This run uses the ASAP7 PDK with modified .lib files. The gates' delay, capacitance and power values were changed, so the results differ from those of the original ASAP7. The other PDK files (.lef, .gds, wire RC) are unchanged.

$ cat src/rtl/vga_timing_gen.sv
// VGA raster timing: free-running pixel/line counters with registered blank/sync/frame decodes.
// Optional macro VGA_TIMING_SYNC_DELAY_EN adds one register stage on blank/hsync/vsync.
module vga_timing_gen #(
    parameter int H_ACTIVE = 640,
    parameter int H_FP     = 16,
    parameter int H_SYNC   = 96,
    parameter int H_BP     = 48,
    parameter int V_ACTIVE = 480,
    parameter int V_FP     = 10,
    parameter int V_SYNC   = 2,
    parameter int V_BP     = 33
) (
    input  logic       vga_clk,
    input  logic       reset,
    output logic [9:0] DrawX,
    output logic [9:0] DrawY,
    output logic       blank,
    output logic       hsync,
    output logic       vsync,
    output logic       frame_tick,
    output logic [7:0] frame_count
);

    localparam int H_TOTAL = H_ACTIVE + H_FP + H_SYNC + H_BP;
    localparam int V_TOTAL = V_ACTIVE + V_FP + V_SYNC + V_BP;

    localparam logic [9:0] H_LAST   = 10'(H_TOTAL - 1);
    localparam logic [9:0] V_LAST   = 10'(V_TOTAL - 1);
    localparam logic [9:0] H_ACT    = 10'(H_ACTIVE);
    localparam logic [9:0] V_ACT    = 10'(V_ACTIVE);
    localparam logic [9:0] HS_START = 10'(H_ACTIVE + H_FP);
    localparam logic [9:0] HS_END   = 10'(H_ACTIVE + H_FP + H_SYNC);
    localparam logic [9:0] VS_START = 10'(V_ACTIVE + V_FP);
    localparam logic [9:0] VS_END   = 10'(V_ACTIVE + V_FP + V_SYNC);

    logic [9:0] hc, vc;
    logic [9:0] hc_next, vc_next;
    logic       blank_next, hsync_next, vsync_next, tick_next;
    logic       blank_p0, hsync_p0, vsync_p0;

    always_comb begin
        hc_next = hc + 10'd1;
        vc_next = vc;
        if (hc == H_LAST) begin
            hc_next = '0;
            vc_next = (vc == V_LAST) ? '0 : vc + 10'd1;
        end
    end

    // Decode the upcoming position so each flag lands together with the count it describes.
    always_comb begin
        blank_next = (hc_next < H_ACT) && (vc_next < V_ACT);
        hsync_next = !((hc_next >= HS_START) && (hc_next < HS_END));
        vsync_next = !((vc_next >= VS_START) && (vc_next < VS_END));
        tick_next  = (hc_next == 10'd0) && (vc_next == V_ACT);
    end

    // Stage p0: counters and registered decodes
    always_ff @(posedge vga_clk or posedge reset) begin
        if (reset) begin
            hc          <= '0;
            vc          <= '0;
            blank_p0    <= 1'b1;
            hsync_p0    <= 1'b1;
            vsync_p0    <= 1'b1;
            frame_tick  <= 1'b0;
            frame_count <= '0;
        end else begin
            hc          <= hc_next;
            vc          <= vc_next;
            blank_p0    <= blank_next;
            hsync_p0    <= hsync_next;
            vsync_p0    <= vsync_next;
            frame_tick  <= tick_next;
            if (tick_next)
                frame_count <= frame_count + 8'd1;
        end
    end

    assign DrawX = hc;
    assign DrawY = vc;

`ifdef VGA_TIMING_SYNC_DELAY_EN
    logic blank_p1, hsync_p1, vsync_p1;

    // Stage p1: lag blank/sync by one cycle to match the renderers' registered color
    always_ff @(posedge vga_clk or posedge reset) begin
        if (reset) begin
            blank_p1 <= 1'b1;
            hsync_p1 <= 1'b1;
            vsync_p1 <= 1'b1;
        end else begin
            blank_p1 <= blank_p0;
            hsync_p1 <= hsync_p0;
            vsync_p1 <= vsync_p0;
        end
    end

    assign blank = blank_p1;
    assign hsync = hsync_p1;
    assign vsync = vsync_p1;
`else
    assign blank = blank_p0;
    assign hsync = hsync_p0;
    assign vsync = vsync_p0;
`endif

endmodule

$ cat config.mk
export PLATFORM = asap7
export DESIGN_NAME = vga_timing_gen
export DESIGN_NICKNAME = d
export VERILOG_FILES = /design/src/rtl/vga_timing_gen.sv
export SDC_FILE = /design/constraint.sdc
export NUM_CORES = 1
export LEC_CHECK = 0
export BUFFER_PORTS_ARGS = -buffer_cell BUFx4_ASAP7_75t_R
export CAP_MARGIN = 5
export CORE_UTILIZATION = 35
export CORNER = TC
export DETAILED_ROUTE_END_ITERATION = 10
export GPL_TIMING_DRIVEN = 0
export HOLD_SLACK_MARGIN = 8.0
export SKIP_CTS_REPAIR_TIMING = 1
export SLEW_MARGIN = 20
export SYNTH_ARGS = -nofsm -noshare
export SYNTH_HDL_FRONTEND = slang
export SYNTH_SLANG_ARGS = --single-unit
export TC_NLDM_LIB_FILES = /design/modified/asap7sc7p5t_AO_RVT_TT_nldm_211120.lib /design/modified/asap7sc7p5t_INVBUF_RVT_TT_nldm_220122.lib /design/modified/asap7sc7p5t_OA_RVT_TT_nldm_211120.lib /design/modified/asap7sc7p5t_SIMPLE_RVT_TT_nldm_211120.lib /design/modified/asap7sc7p5t_SEQ_RVT_TT_nldm_220123.lib
$ cat constraint.sdc
# times in ps, capacitances in fF
create_clock -name vga_clk -period 560 [get_ports vga_clk]
set_input_delay 56 -clock vga_clk [delete_from_list [all_inputs] [get_ports vga_clk]]
set_output_delay 56 -clock vga_clk [all_outputs]
set_load 5 [all_outputs]
$ cat asap7_excerpts/config.mk
# Some lines of asap7/config.mk
# The design's config.mk overrides what is set with ?=.
export DONT_USE_CELLS          = *x1p*_ASAP7* *xp*_ASAP7*
export DONT_USE_CELLS          += SDF* ICG*
export IO_PLACER_H             ?= M4
export IO_PLACER_V             ?= M5
export MIN_ROUTING_LAYER       ?= M2
export MIN_CLK_ROUTING_LAYER   ?= M4
export MAX_ROUTING_LAYER       ?= M7
$ cat asap7_excerpts/tech.lef
# Some lines of asap7/lef/asap7_tech_1x_201209.lef
LAYER M1
  TYPE ROUTING ;
  DIRECTION VERTICAL ;
  PITCH 0.036 ;
  WIDTH 0.018 ;
END M1
LAYER M2
  TYPE ROUTING ;
  DIRECTION HORIZONTAL ;
  WIDTH 0.018 ;
  PITCH 0.045 0.036 ;
END M2
LAYER M3
  TYPE ROUTING ;
  DIRECTION VERTICAL ;
  PITCH 0.036 ;
  WIDTH 0.018 ;
END M3
LAYER M4
  TYPE ROUTING ;
  DIRECTION HORIZONTAL ;
  PITCH 0.048 ;
  WIDTH 0.024 ;
END M4
LAYER M5
  TYPE ROUTING ;
  DIRECTION VERTICAL ;
  PITCH 0.048 ;
  WIDTH 0.024 ;
END M5
LAYER M6
  TYPE ROUTING ;
  DIRECTION HORIZONTAL ;
  PITCH 0.064 ;
  WIDTH 0.032 ;
END M6
LAYER M7
  TYPE ROUTING ;
  DIRECTION VERTICAL ;
  PITCH 0.064 ;
  WIDTH 0.032 ;
  TYPE ROUTING ;
  DIRECTION VERTICAL ;
END M7
# Some lines of asap7/lef/asap7sc7p5t_28_R_1x_220121a.lef
SITE asap7sc7p5t
  CLASS CORE ;
  SIZE 0.054 BY 0.270 ;
END asap7sc7p5t
$ cat asap7_excerpts/setRC.tcl
# Some lines of asap7/setRC.tcl
# kohm/um and fF/um, for estimates until the routed wires are extracted.
set_layer_rc -layer M2 -resistance 4.62311E-02 -capacitance 1.84542E-01
set_layer_rc -layer M3 -resistance 3.63251E-02 -capacitance 1.53955E-01
set_layer_rc -layer M4 -resistance 2.03083E-02 -capacitance 1.89434E-01
set_layer_rc -layer M5 -resistance 1.93005E-02 -capacitance 1.71593E-01
set_layer_rc -layer M6 -resistance 1.18619E-02 -capacitance 1.76146E-01
set_layer_rc -layer M7 -resistance 1.25311E-02 -capacitance 1.47030E-01
set_wire_rc -signal -resistance 3.23151E-02 -capacitance 1.73323E-01
set_wire_rc -clock -resistance 5.13971E-02 -capacitance 1.44549E-01
$ cat asap7_excerpts/modified/cells.lib
/* modified .lib: these are not the original PDK's values */
/* Excerpt of the modified library that the flow read. Cells: for some kinds of gate, the type with
   the most total area after synthesis. Some cells of the worst setup path after synthesis are
   included. Delay tables are given for some arcs of that path, cut to the rows and columns near its
   slews and loads. Where several tables fit an arc's edges, the slowest sets its delay; tables that
   set no delay on this path are left out. The other tables are samples, cut to their first index
   points. Units and nominal conditions, the same in each file, are given once. Other cells,
   attributes and tables are omitted. */
/* /design/modified/asap7sc7p5t_AO_RVT_TT_nldm_211120.lib (modified) */
library (asap7sc7p5t_AO_RVT_TT_nldm_211120) {
  delay_model : table_lookup;
  capacitive_load_unit (1,ff);
  leakage_power_unit : "1pW";
  time_unit : "1ps";
  voltage_unit : "1V";
  nom_voltage : 0.7;
  lu_table_template (delay_template_7x7_x1) {
    variable_1 : input_net_transition;
    variable_2 : total_output_net_capacitance;
  }
  cell (AOI21x1_ASAP7_75t_R) {
    area : 0.11664;
    leakage_power () {
      value : 182.821;
    }
    pin (Y) {
      direction : output;
      function : "(!A1 * !B) + (!A2 * !B)";
      max_capacitance : 23.04;
      timing () {
        related_pin : "A1";
        timing_sense : negative_unate;
        timing_type : combinational;
        cell_rise (delay_template_7x7_x1) {
          index_1 ("5, 10");
          index_2 ("0.36, 0.72");
          values ( \
            "9.21087, 10.9334", \
            "10.6168, 12.323" \
          );
        }
      }
    }
    pin (A1) {
      direction : input;
      capacitance : 0.945642;
      rise_capacitance : 0.934005;
      fall_capacitance : 0.945642;
    }
    pin (A2) {
      direction : input;
      capacitance : 0.818796;
      rise_capacitance : 0.818796;
      fall_capacitance : 0.818095;
    }
    pin (B) {
      direction : input;
      capacitance : 0.964215;
      rise_capacitance : 0.964215;
      fall_capacitance : 0.96254;
    }
  }
}
/* /design/modified/asap7sc7p5t_INVBUF_RVT_TT_nldm_220122.lib (modified) */
library (asap7sc7p5t_INVBUF_RVT_TT_nldm_211120) {
  lu_table_template (delay_template_7x7_x1) {
    variable_1 : input_net_transition;
    variable_2 : total_output_net_capacitance;
  }
  power_lut_template (power_template_7x7_x1) {
    variable_1 : input_transition_time;
    variable_2 : total_output_net_capacitance;
  }
  cell (BUFx2_ASAP7_75t_R) {
    area : 0.0729;
    leakage_power () {
      value : 203.275;
    }
    pin (Y) {
      direction : output;
      function : "A";
      max_capacitance : 92.16;
    }
    pin (A) {
      direction : input;
      capacitance : 0.373995;
      rise_capacitance : 0.373995;
      fall_capacitance : 0.373961;
    }
  }
  cell (BUFx6f_ASAP7_75t_R) {
    area : 0.1458;
    pin (Y) {
      direction : output;
      function : "A";
      max_capacitance : 184.32;
      timing () {
        related_pin : "A";
        timing_sense : positive_unate;
        timing_type : combinational;
        cell_fall (delay_template_7x7_x1) {
          index_1 ("20, 40");
          index_2 ("2.88, 5.76, 11.52");
          values ( \
            "28.9141, 31.9313, 37.0555", \
            "37.0922, 40.2591, 45.5614" \
          );
        }
      }
    }
    pin (A) {
      direction : input;
      capacitance : 0.842009;
      rise_capacitance : 0.841183;
      fall_capacitance : 0.842009;
    }
  }
  cell (INVx1_ASAP7_75t_R) {
    area : 0.04374;
    leakage_power () {
      value : 100.271;
    }
    pin (Y) {
      direction : output;
      function : "!A";
      max_capacitance : 46.08;
      timing () {
        related_pin : "A";
        timing_sense : negative_unate;
        timing_type : combinational;
        cell_rise (delay_template_7x7_x1) {
          index_1 ("5, 10");
          index_2 ("0.72, 1.44");
          values ( \
            "6.07829, 8.6603", \
            "7.65544, 10.222" \
          );
        }
      }
      internal_power () {
        related_pin : "A";
        rise_power (power_template_7x7_x1) {
          index_1 ("5, 10");
          index_2 ("0.72, 1.44");
          values ( \
            "0.0790244, 0.0810921", \
            "0.075554, 0.0775047" \
          );
        }
      }
    }
    pin (A) {
      direction : input;
      capacitance : 0.51454;
      rise_capacitance : 0.51454;
      fall_capacitance : 0.514307;
    }
  }
}
/* /design/modified/asap7sc7p5t_OA_RVT_TT_nldm_211120.lib (modified) */
library (asap7sc7p5t_OA_RVT_TT_nldm_211120) {
  lu_table_template (delay_template_7x7_x1) {
    variable_1 : input_net_transition;
    variable_2 : total_output_net_capacitance;
  }
  cell (OA211x2_ASAP7_75t_R) {
    area : 0.11664;
    pin (Y) {
      direction : output;
      function : "(A1 * B * C) + (A2 * B * C)";
      max_capacitance : 92.16;
      timing () {
        related_pin : "B";
        timing_sense : positive_unate;
        timing_type : combinational;
        when : "(A1 * !A2 * C)";
        cell_rise (delay_template_7x7_x1) {
          index_1 ("20, 40, 80");
          index_2 ("1.44, 2.88");
          values ( \
            "40.0223, 45.4457", \
            "46.2105, 51.534", \
            "54.9236, 60.5169" \
          );
        }
      }
    }
    pin (A1) {
      direction : input;
      capacitance : 0.380712;
      rise_capacitance : 0.376836;
      fall_capacitance : 0.380712;
    }
    pin (A2) {
      direction : input;
      capacitance : 0.403188;
      rise_capacitance : 0.402988;
      fall_capacitance : 0.403188;
    }
    pin (B) {
      direction : input;
      capacitance : 0.307173;
      rise_capacitance : 0.307173;
      fall_capacitance : 0.302288;
    }
    pin (C) {
      direction : input;
      capacitance : 0.315474;
      rise_capacitance : 0.315474;
      fall_capacitance : 0.308768;
    }
  }
  cell (OAI21x1_ASAP7_75t_R) {
    area : 0.11664;
    leakage_power () {
      value : 275.967;
    }
    pin (Y) {
      direction : output;
      function : "(!A1 * !A2) + (!B)";
      max_capacitance : 46.08;
    }
    pin (A1) {
      direction : input;
      capacitance : 0.867672;
      rise_capacitance : 0.867672;
      fall_capacitance : 0.855699;
    }
    pin (A2) {
      direction : input;
      capacitance : 0.742948;
      rise_capacitance : 0.742948;
      fall_capacitance : 0.742889;
    }
    pin (B) {
      direction : input;
      capacitance : 0.975538;
      rise_capacitance : 0.973869;
      fall_capacitance : 0.975538;
    }
  }
}
/* /design/modified/asap7sc7p5t_SIMPLE_RVT_TT_nldm_211120.lib (modified) */
library (asap7sc7p5t_SIMPLE_RVT_TT_nldm_211120) {
  lu_table_template (delay_template_7x7_x1) {
    variable_1 : input_net_transition;
    variable_2 : total_output_net_capacitance;
  }
  power_lut_template (power_template_7x7_x1) {
    variable_1 : input_transition_time;
    variable_2 : total_output_net_capacitance;
  }
  cell (AND5x1_ASAP7_75t_R) {
    area : 0.11664;
    leakage_power () {
      value : 129.969;
    }
    pin (Y) {
      direction : output;
      function : "(A * B * C * D * E)";
      max_capacitance : 368.64;
      timing () {
        related_pin : "A";
        timing_sense : positive_unate;
        timing_type : combinational;
        cell_rise (delay_template_7x7_x1) {
          index_1 ("20, 40, 80");
          index_2 ("5.76, 11.52");
          values ( \
            "44.446, 62.3452", \
            "48.5036, 66.4148", \
            "54.7124, 72.7169" \
          );
        }
      }
    }
    pin (A) {
      direction : input;
      capacitance : 0.448445;
      rise_capacitance : 0.446782;
      fall_capacitance : 0.448445;
    }
    pin (B) {
      direction : input;
      capacitance : 0.406866;
      rise_capacitance : 0.406866;
      fall_capacitance : 0.397573;
    }
    pin (C) {
      direction : input;
      capacitance : 0.406059;
      rise_capacitance : 0.406059;
      fall_capacitance : 0.395751;
    }
    pin (D) {
      direction : input;
      capacitance : 0.407311;
      rise_capacitance : 0.407311;
      fall_capacitance : 0.396082;
    }
    pin (E) {
      direction : input;
      capacitance : 0.439371;
      rise_capacitance : 0.439371;
      fall_capacitance : 0.42727;
    }
  }
  cell (NAND2x1_ASAP7_75t_R) {
    area : 0.08748;
    leakage_power () {
      value : 156.925;
    }
    pin (Y) {
      direction : output;
      function : "(!A) + (!B)";
      max_capacitance : 46.08;
      timing () {
        related_pin : "B";
        timing_sense : negative_unate;
        timing_type : combinational;
        cell_rise (delay_template_7x7_x1) {
          index_1 ("10, 20");
          index_2 ("0.72, 1.44, 2.88");
          values ( \
            "13.5155, 17.5142, 25.3263", \
            "17.7002, 22.3173, 30.1265" \
          );
        }
      }
    }
    pin (A) {
      direction : input;
      capacitance : 0.81195;
      rise_capacitance : 0.81195;
      fall_capacitance : 0.782256;
    }
    pin (B) {
      direction : input;
      capacitance : 0.812071;
      rise_capacitance : 0.810851;
      fall_capacitance : 0.812071;
    }
  }
  cell (NOR2x1_ASAP7_75t_R) {
    area : 0.08748;
    leakage_power () {
      value : 176.435;
    }
    pin (Y) {
      direction : output;
      function : "(!A * !B)";
      max_capacitance : 46.08;
      timing () {
        related_pin : "A";
        timing_sense : negative_unate;
        timing_type : combinational;
        cell_rise (delay_template_7x7_x1) {
          index_1 ("5, 10, 20");
          index_2 ("0.72, 1.44");
          values ( \
            "7.50189, 9.76969", \
            "8.71725, 11.003", \
            "10.6469, 13.1903" \
          );
        }
      }
    }
    pin (A) {
      direction : input;
      capacitance : 0.89121;
      rise_capacitance : 0.857731;
      fall_capacitance : 0.89121;
    }
    pin (B) {
      direction : input;
      capacitance : 0.90529;
      rise_capacitance : 0.90529;
      fall_capacitance : 0.903092;
    }
  }
  cell (OR3x1_ASAP7_75t_R) {
    area : 0.08748;
    leakage_power () {
      value : 131.386;
    }
    pin (Y) {
      direction : output;
      function : "(A) + (B) + (C)";
      max_capacitance : 46.08;
    }
    pin (A) {
      direction : input;
      capacitance : 0.473207;
      rise_capacitance : 0.473207;
      fall_capacitance : 0.47153;
    }
    pin (B) {
      direction : input;
      capacitance : 0.44245;
      rise_capacitance : 0.433394;
      fall_capacitance : 0.44245;
    }
    pin (C) {
      direction : input;
      capacitance : 0.442678;
      rise_capacitance : 0.432778;
      fall_capacitance : 0.442678;
    }
  }
  cell (OR5x1_ASAP7_75t_R) {
    area : 0.11664;
    pin (Y) {
      direction : output;
      function : "(A) + (B) + (C) + (D) + (E)";
      max_capacitance : 46.08;
      timing () {
        related_pin : "E";
        timing_sense : positive_unate;
        timing_type : combinational;
        cell_fall (delay_template_7x7_x1) {
          index_1 ("10, 20");
          index_2 ("0.72, 1.44, 2.88");
          values ( \
            "56.7667, 62.2822, 71.171", \
            "59.0661, 64.5879, 73.4694" \
          );
        }
      }
    }
    pin (A) {
      direction : input;
      capacitance : 0.413329;
      rise_capacitance : 0.413329;
      fall_capacitance : 0.412238;
    }
    pin (B) {
      direction : input;
      capacitance : 0.375734;
      rise_capacitance : 0.366525;
      fall_capacitance : 0.375734;
    }
    pin (C) {
      direction : input;
      capacitance : 0.374405;
      rise_capacitance : 0.364932;
      fall_capacitance : 0.374405;
    }
    pin (D) {
      direction : input;
      capacitance : 0.374909;
      rise_capacitance : 0.365633;
      fall_capacitance : 0.374909;
    }
    pin (E) {
      direction : input;
      capacitance : 0.404755;
      rise_capacitance : 0.394807;
      fall_capacitance : 0.404755;
    }
  }
  cell (TIEHIx1_ASAP7_75t_R) {
    area : 0.04374;
    leakage_power () {
      value : 1.0522;
    }
    pin (H) {
      direction : output;
      function : "1";
    }
  }
  cell (XNOR2x2_ASAP7_75t_R) {
    area : 0.16038;
    leakage_power () {
      value : 494.362;
    }
    pin (Y) {
      direction : output;
      function : "(A * B) + (!A * !B)";
      max_capacitance : 92.16;
      timing () {
        related_pin : "B";
        timing_sense : positive_unate;
        timing_type : combinational;
        when : "A";
        cell_rise (delay_template_7x7_x1) {
          index_1 ("5, 10, 20, 40");
          index_2 ("1.44, 2.88, 5.76");
          values ( \
            "25.7086, 30.0604, 37.5015", \
            "27.4369, 31.7736, 39.212", \
            "31.241, 35.554, 42.9853", \
            "37.9716, 42.3443, 49.7673" \
          );
        }
      }
      internal_power () {
        related_pin : "B";
        when : "!A";
        rise_power (power_template_7x7_x1) {
          index_1 ("5, 10");
          index_2 ("1.44, 2.88, 5.76");
          values ( \
            "0.475, 0.482603, 0.490074", \
            "0.47116, 0.478448, 0.485645" \
          );
        }
      }
    }
    pin (A) {
      direction : input;
      capacitance : 0.894843;
      rise_capacitance : 0.890922;
      fall_capacitance : 0.894843;
    }
    pin (B) {
      direction : input;
      capacitance : 0.86512;
      rise_capacitance : 0.86512;
      fall_capacitance : 0.768908;
    }
  }
}
/* /design/modified/asap7sc7p5t_SEQ_RVT_TT_nldm_220123.lib (modified) */
library (asap7sc7p5t_SEQ_RVT_TT_nldm_220123) {
  lu_table_template (delay_template_7x7) {
    variable_1 : input_net_transition;
    variable_2 : total_output_net_capacitance;
  }
  power_lut_template (passive_power_template_7x1) {
    variable_1 : input_transition_time;
  }
  cell (DFFASRHQNx1_ASAP7_75t_R) {
    area : 0.37908;
    leakage_power () {
      value : 620.393;
    }
    pin (QN) {
      direction : output;
      function : "IQN";
      max_capacitance : 46.08;
      timing () {
        related_pin : "CLK";
        timing_sense : non_unate;
        timing_type : rising_edge;
        cell_fall (delay_template_7x7) {
          index_1 ("5, 10");
          index_2 ("0.72, 1.44, 2.88");
          values ( \
            "63.3027, 70.3409, 81.3315", \
            "65.3736, 72.4281, 83.4239" \
          );
        }
      }
    }
    pin (CLK) {
      direction : input;
      capacitance : 0.444383;
      rise_capacitance : 0.444383;
      fall_capacitance : 0.442652;
      internal_power () {
        when : "(!D * !RESETN * !SETN * !QN)";
        rise_power (passive_power_template_7x1) {
          index_1 ("5, 10");
          values ( \
            "0.291045, 0.287878" \
          );
        }
      }
    }
    pin (D) {
      direction : input;
      capacitance : 0.539212;
      rise_capacitance : 0.539212;
      fall_capacitance : 0.536405;
    }
    pin (RESETN) {
      direction : input;
      capacitance : 0.710198;
      rise_capacitance : 0.710198;
      fall_capacitance : 0.707831;
    }
    pin (SETN) {
      direction : input;
      capacitance : 1.03627;
      rise_capacitance : 1.03415;
      fall_capacitance : 1.03627;
    }
    ff (IQN,IQNN) {
      clear : "!SETN";
      clocked_on : "CLK";
      next_state : "!D";
      preset : "!RESETN";
    }
  }
}
(results with the modified .lib)
**Word-level counts from Yosys, hierarchy flattened**

Index checks and enable logic that the tools add are counted.

- Add/subtract/negate cells: 3
- Order comparisons: 6
- Equal/unequal tests: 3
- Mux-type cells: 3
- Reduce and logical (&&, ||, !) cells: 7

Operators by type and width:

| operator | number |
|---|---|
| $mux 10 | 3 |
| $add 10x1->10 const B | 2 |
| $eq 10x10->1 const B | 2 |
| $lt 10x10->1 const B | 2 |
| $lt 10x9->1 const B | 2 |
| $eq 10x9->1 const B | 1 |
| $ge 10x10->1 const B | 1 |
| $ge 10x9->1 const B | 1 |
| $logic_not 10->1 | 1 |
| $add 8x1->8 const B | 1 |
| $logic_and 1x1->1 | 4 |
| $logic_not 1->1 | 2 |

- Flip-flop bits (word level): 32
- Output and inout bits: 32
- Word-level logic and storage cells: 29

**Longest topological paths before layout**

- Depth after elaboration: 6
- Depth in mapped cells: 10
- Depth with buffers taken out: 6

**Worst setup path before layout**

Ideal clock, no wire load.

- Kind: reg-to-reg
- From: register hc[4] (netlist: DrawX[4])
- To: register frame_count[3]
- Setup time: 24.1 ps
- Data arrival time: 416.2 ps
- Path slack: 119.8 ps
- Stages on the path, launching flop included: 11
- Path buffers: 4
- Cell sequence: DFFASRHQNx1 BUFx6f OR5x1 BUFx6f OR4x1 BUFx6f NAND2x1 OA211x2 BUFx3 AND5x1 XNOR2x2

- Cells in the longest elaborated chain, start to end: 4
- Elaborated cells between the ends (all ways): 7
- Classes of those cells: 1 x add/sub; 2 x eq/ne; 2 x mux; 2 x reduce/logical

Ends and longest elaborated chain:

| what | RTL line | source |
|---|---|---|
| start, declared | 36 | `logic [9:0] hc, vc;` |
| start signal, assigned | 69 | `hc <= hc_next;` |
| $add 10x1->10 / $eq 10x10->1 (equally long branches) | 42, 44 |  |
| $mux 10 | 44 | `if (hc == H_LAST) begin` |
| $logic_not 10->1 / $eq 10x9->1 (equally long branches) | 55 | `tick_next = (hc_next == 10'd0) && (vc_next == V_ACT);` |
| $logic_and 1x1->1 * | 55 |  |
| end signal, assigned | 76 | `frame_count <= frame_count + 8'd1;` |
| end, declared | 21 | `output logic [7:0] frame_count` |

Every way passes the cells marked *; elsewhere a longest branch is shown, timed or not.
A chain may end at the register's enable or synchronous reset.

**Final worst setup path**

- From: register hc[4] (netlist: DrawX[4])
- To: register frame_count[5]

Same word-level chain as after synthesis.

**The excerpt's cells in the synthesized netlist**

Cells by type:

| library cell | number | area (um^2) |
|---|---|---|
| DFFASRHQNx1 | 32 | 12.131 |
| XNOR2x2 | 16 | 2.566 |
| INVx1 | 39 | 1.706 |
| OR3x1 | 17 | 1.487 |
| NOR2x1 | 15 | 1.312 |
| AND5x1 | 10 | 1.166 |
| BUFx2 | 15 | 1.094 |
| OAI21x1 | 6 | 0.700 |
| NAND2x1 | 7 | 0.612 |
| AOI21x1 | 5 | 0.583 |
| BUFx6f | 3 | 0.437 |
| OA211x2 | 2 | 0.233 |
| OR5x1 | 2 | 0.233 |
| TIEHIx1 | 1 | 0.044 |
| other types (17) | 46 | 5.438 |
| total | 216 | 29.743 |

**Slew, load and delay along the worst setup path after synthesis**

Ideal clock, no wire load.

- Kind: reg-to-reg
- Clock arrival at the launching flip-flop: 0.0 ps

Arcs:

| library cell | arc | edges | input slew (ps) | fanout | output load (fF) | arc delay (ps) | arrival at the output (ps) |
|---|---|---|---|---|---|---|---|
| DFFASRHQNx1 | CLK -> QN | rise -> fall | 0.0 | 1 | 0.84 | 62.4 | 62.4 |
| BUFx6f | A -> Y | fall -> fall | 27.0 | 8 | 5.72 | 34.8 | 97.2 |
| OR5x1 | E -> Y | fall -> fall | 15.9 | 1 | 0.84 | 59.0 | 156.3 |
| BUFx6f | A -> Y | fall -> fall | 21.2 | 9 | 5.49 | 32.1 | 188.4 |
| OR4x1 | D -> Y | fall -> fall | 15.1 | 3 | 1.70 | 53.6 | 242.0 |
| BUFx6f | A -> Y | fall -> fall | 26.1 | 10 | 6.70 | 35.3 | 277.3 |
| NAND2x1 | B -> Y | fall -> rise | 17.3 | 1 | 0.31 | 14.0 | 291.3 |
| OA211x2 | B -> Y | rise -> rise | 23.9 | 1 | 0.44 | 37.5 | 328.8 |
| BUFx3 | A -> Y | rise -> rise | 13.2 | 9 | 4.50 | 31.2 | 360.0 |
| AND5x1 | A -> Y | rise -> rise | 23.8 | 1 | 0.87 | 30.0 | 390.0 |
| XNOR2x2 | B -> Y | rise -> rise | 13.8 | 1 | 0.54 | 26.2 | 416.2 |

- Data arrival time: 416.2 ps
- Data required time: 535.9 ps
- Path slack: 119.8 ps

(results with the modified .lib)
==> run_results.csv <==
group,metric,value,unit
power,switching_share,30.2,%
sta,timing.final.ws_setup,85.3,ps
power,internal-power,0.0000518,W
layout,mostFrequentLayoutCells,"INVx1, BUFx4, DFFASRHQNx1, TIEHIx1, BUFx2",
status,status,"completed",
synthesis,synth_top_area_cell,"DFFASRHQNx1",
detailed_routing,dr_wl_m4,44,um
global_route,grt_max_degree,33,
floorplan,dieArea,126,um2
layout,antenna_cells,0,
synthesis,synthTopCellsByArea,"DFFASRHQNx1, XNOR2x2, INVx1",
setup_path,cpMaxStageDelayCell,"DFFASRHQNx1",
synthesis,synth_top_area_share,40.8,%
floorplan,start_util,36.4,%
setup_path,rrSetupSlack,85,ps
layout,nFillCells,448,
setup_path,cp_num_buf_inv,3,
power,power,0.0000744,W
sta,rsz0062_at_grt,"no",
place,hpwl,389,um
global_route,grt_use_total,5.28,%
setup_path,worstSetupPathType,"register to register",
flow_run,cap_viol_max_count,0,
clock_network,cts_root_buf,"BUFx2",
place,gp_congestion,0.523,
power,leakagePower,58.6,nW
synthesis,syn_area,29.7,um2
detailed_routing,drtIter0Drc,35,
detailed_routing,vias_per_cell,5.70,
global_route,first_global_vias,1921,
clock_network,clkSlewWorstSetupHoldPaths,37,ps
power,power_density,2000,nW/um2
floorplan,die_w,11.2,um
worst_hold_path,hold_class,"input pin to asynchronous set/reset pin",
sta,fin_crit_sh,84.8,%
detailed_routing,vias,2019,
floorplan,core-area,81.8,um2
sta,tightestPinTransition,69.2,ps
power,combPwrFrac,5.0,%
synthesis,synth_cells,216,
power,power_frac_seq,58.7,%
global_route,grt_pass1_wl,862,um
synthesis,yosysSeqAreaShare,40.8,%
setup_path,startpoint_type,"register",
synthesis,avgSynthCellArea,0.138,um2
clock_network,numCtsBuffers,5,
power,peakVddDrop,0.743,mV
sta,maxSlewHeadroom,78.4,%
layout,final_nets,292,
sta,fin_hold_ws,27.2,ps
power,clockPowerShare,36.2,%
sta,min_period,475,ps
sta,fin_tns_setup,0,ps
setup_path,crit_fanout,10,
clock_network,htreeDepth,2,
synthesis,synth_warnings,1,
clock_network,insertion_delay,65,ps
sta,finalSetupViolCount,0,
detailed_routing,route.m3.wl,246,um
synthesis,ys_ff_latch,32,
floorplan,die_y,11.2,um
clock_network,cts_tree,"done",
setup_path,max_stage_delay,76,ps
detailed_routing,postRouteAntennaNets,0,
layout,drive_above_1_share,33.0,%
sta,skew,4.63,ps
setup_path,path_cells,"BUFx6f -> OR5x1 -> BUFx6f -> OR4x1 -> BUFx6f -> OR3x1 -> AOI22x1 -> AND5x1 -> XNOR2x2",
detailed_routing,avgRoutedWirePerCell,1.47,um
sta,hold_viol,0,
setup_path,cp.required,608,ps
floorplan,io-pin-count,34,
place,port_buffers,33,
detailed_routing,routed_wl,521,um
sta,fmax,2110,MHz
place,pre_cts_ws,91.0,ps
layout,syn_to_final_growth,25.2,%
detailed_routing,remaining_drc_errors,0,
clock_network,clockBufferDepth,2,
setup_path,worst_ep_arrival_time,523,ps
floorplan,rows,33,
detailed_routing,m2Wirelength,217,um
setup_path,critPathTopFamily,"simple AND/OR/NAND/NOR gates",
global_route,overflow,0,
setup_path,cp-end-kind,"register",
clock_network,cts_sinks,32,
layout,final_common_cell,"INVx1",
sta,slew_violations,0,
setup_path,cpMostUsedCell,"BUFx6f",
synthesis,synthDistinctLibCells,31,
detailed_routing,first_pass_iters,3,
power,switchingPower,0.0000225,W
==> tightest hold or removal path, delay by kind of cell <==
family / cells / cell delay [ps]
buffers and inverters: 3 / 83
==> power by group through the flow <==
stage	Combinational (W)	Clock (W)	Sequential (W)
floorplan	0.00000249	0	0.0000454
global placement	0.00000294	0	0.0000454
detailed placement	0.00000294	0	0.0000454
CTS	0.00000294	0.0000279	0.0000437
global route	0.00000409	0.0000297	0.0000436
finish	0.00000374	0.0000270	0.0000437
==> cell usage after synthesis, drive strengths merged <==
| cell type | instances |
|---|---|
| AOI211 | 1 |
| TIEHI | 1 |
| AO31 | 1 |
| OR3 | 17 |
| OR2 | 6 |
| NOR3 | 3 |
| AOI21 | 5 |
| NAND2 | 7 |
| OA211 | 2 |
| AO221 | 1 |
| AND4 | 3 |
| NOR2 | 15 |
| AO21 | 5 |
| XNOR2 | 17 |
| OAI21 | 6 |
| XOR2 | 1 |
| DFFASRHQN | 32 |
| OR4 | 8 |
| BUF | 19 |
| OR5 | 2 |
| AND2 | 7 |
| NAND3 | 3 |
| INV | 39 |
| AO32 | 1 |
| AND5 | 11 |
| AOI22 | 2 |
| OA21 | 1 |
==> cell type report <==
cell class / count / area, um2 / area share [%]
inverters: 39 / 1.71 / 4.58
clock buffers: 5 / 0.365 / 0.979
well taps: 66 / 1.92 / 5.17
repair buffers: 36 / 3.85 / 10.3
tie cells: 32 / 1.40 / 3.76
plain buffers: 19 / 1.62 / 4.35
flip-flops and latches: 32 / 12.1 / 32.6
multi-input cells: 125 / 14.2 / 38.3
==> cell families (layout without fill, tap and decap cells) <==
group           after synthesis  after routing  synth area share (%)
simple gates                 82             82                  28.0
buf+inv                      58             99                  11.2
flops                        32             32                  40.8
compound gates               25             25                  10.1
xor+xnor                     18             18                  9.75
other cells                   1             32                 0.147
==> per-stage QoR <==
step                instance area, um2  util (%)  std cells
floorplan                         31.1         -        247
global placement                  36.4      44.5        346
detailed placement                36.4      44.5        346
CTS                               36.8      44.9        351
global route                      37.2      45.5        354
finish                            37.2      45.5        354
==> path summary, 6_finish.rpt <==
check                      startpoint        endpoint  cells past startpoint
setup / recovery             DrawX[4]  frame_count[5]                      9
hold / removal                  reset  frame_count[6]                      3
setup reg to reg             DrawX[4]  frame_count[5]                      9
hold reg to reg              DrawX[0]        DrawX[0]                      0
max in group asynchronous       reset           vsync                      4
min in group vga_clk         DrawX[0]        DrawX[0]                      0
==> metal layers <==
layer  vias to the layer above  track usage (%)  part of all wire (%)
M7                           -                0                     0
M6                           0                0                     0
M3                          77             10.2                    47
M1                         818                -                     -
M2                        1104             11.9                    42
M5                           0             1.31                   2.3
M4                          20             2.52                   8.4
==> flip-flops by register name, summed over array words and instances (netlist names) <==
register and flops:
vsync 1, hsync 1, frame_count 8, DrawY 10
frame_tick 1, DrawX 10, blank 1
Note: power is estimated with default switching activity, not from simulation.
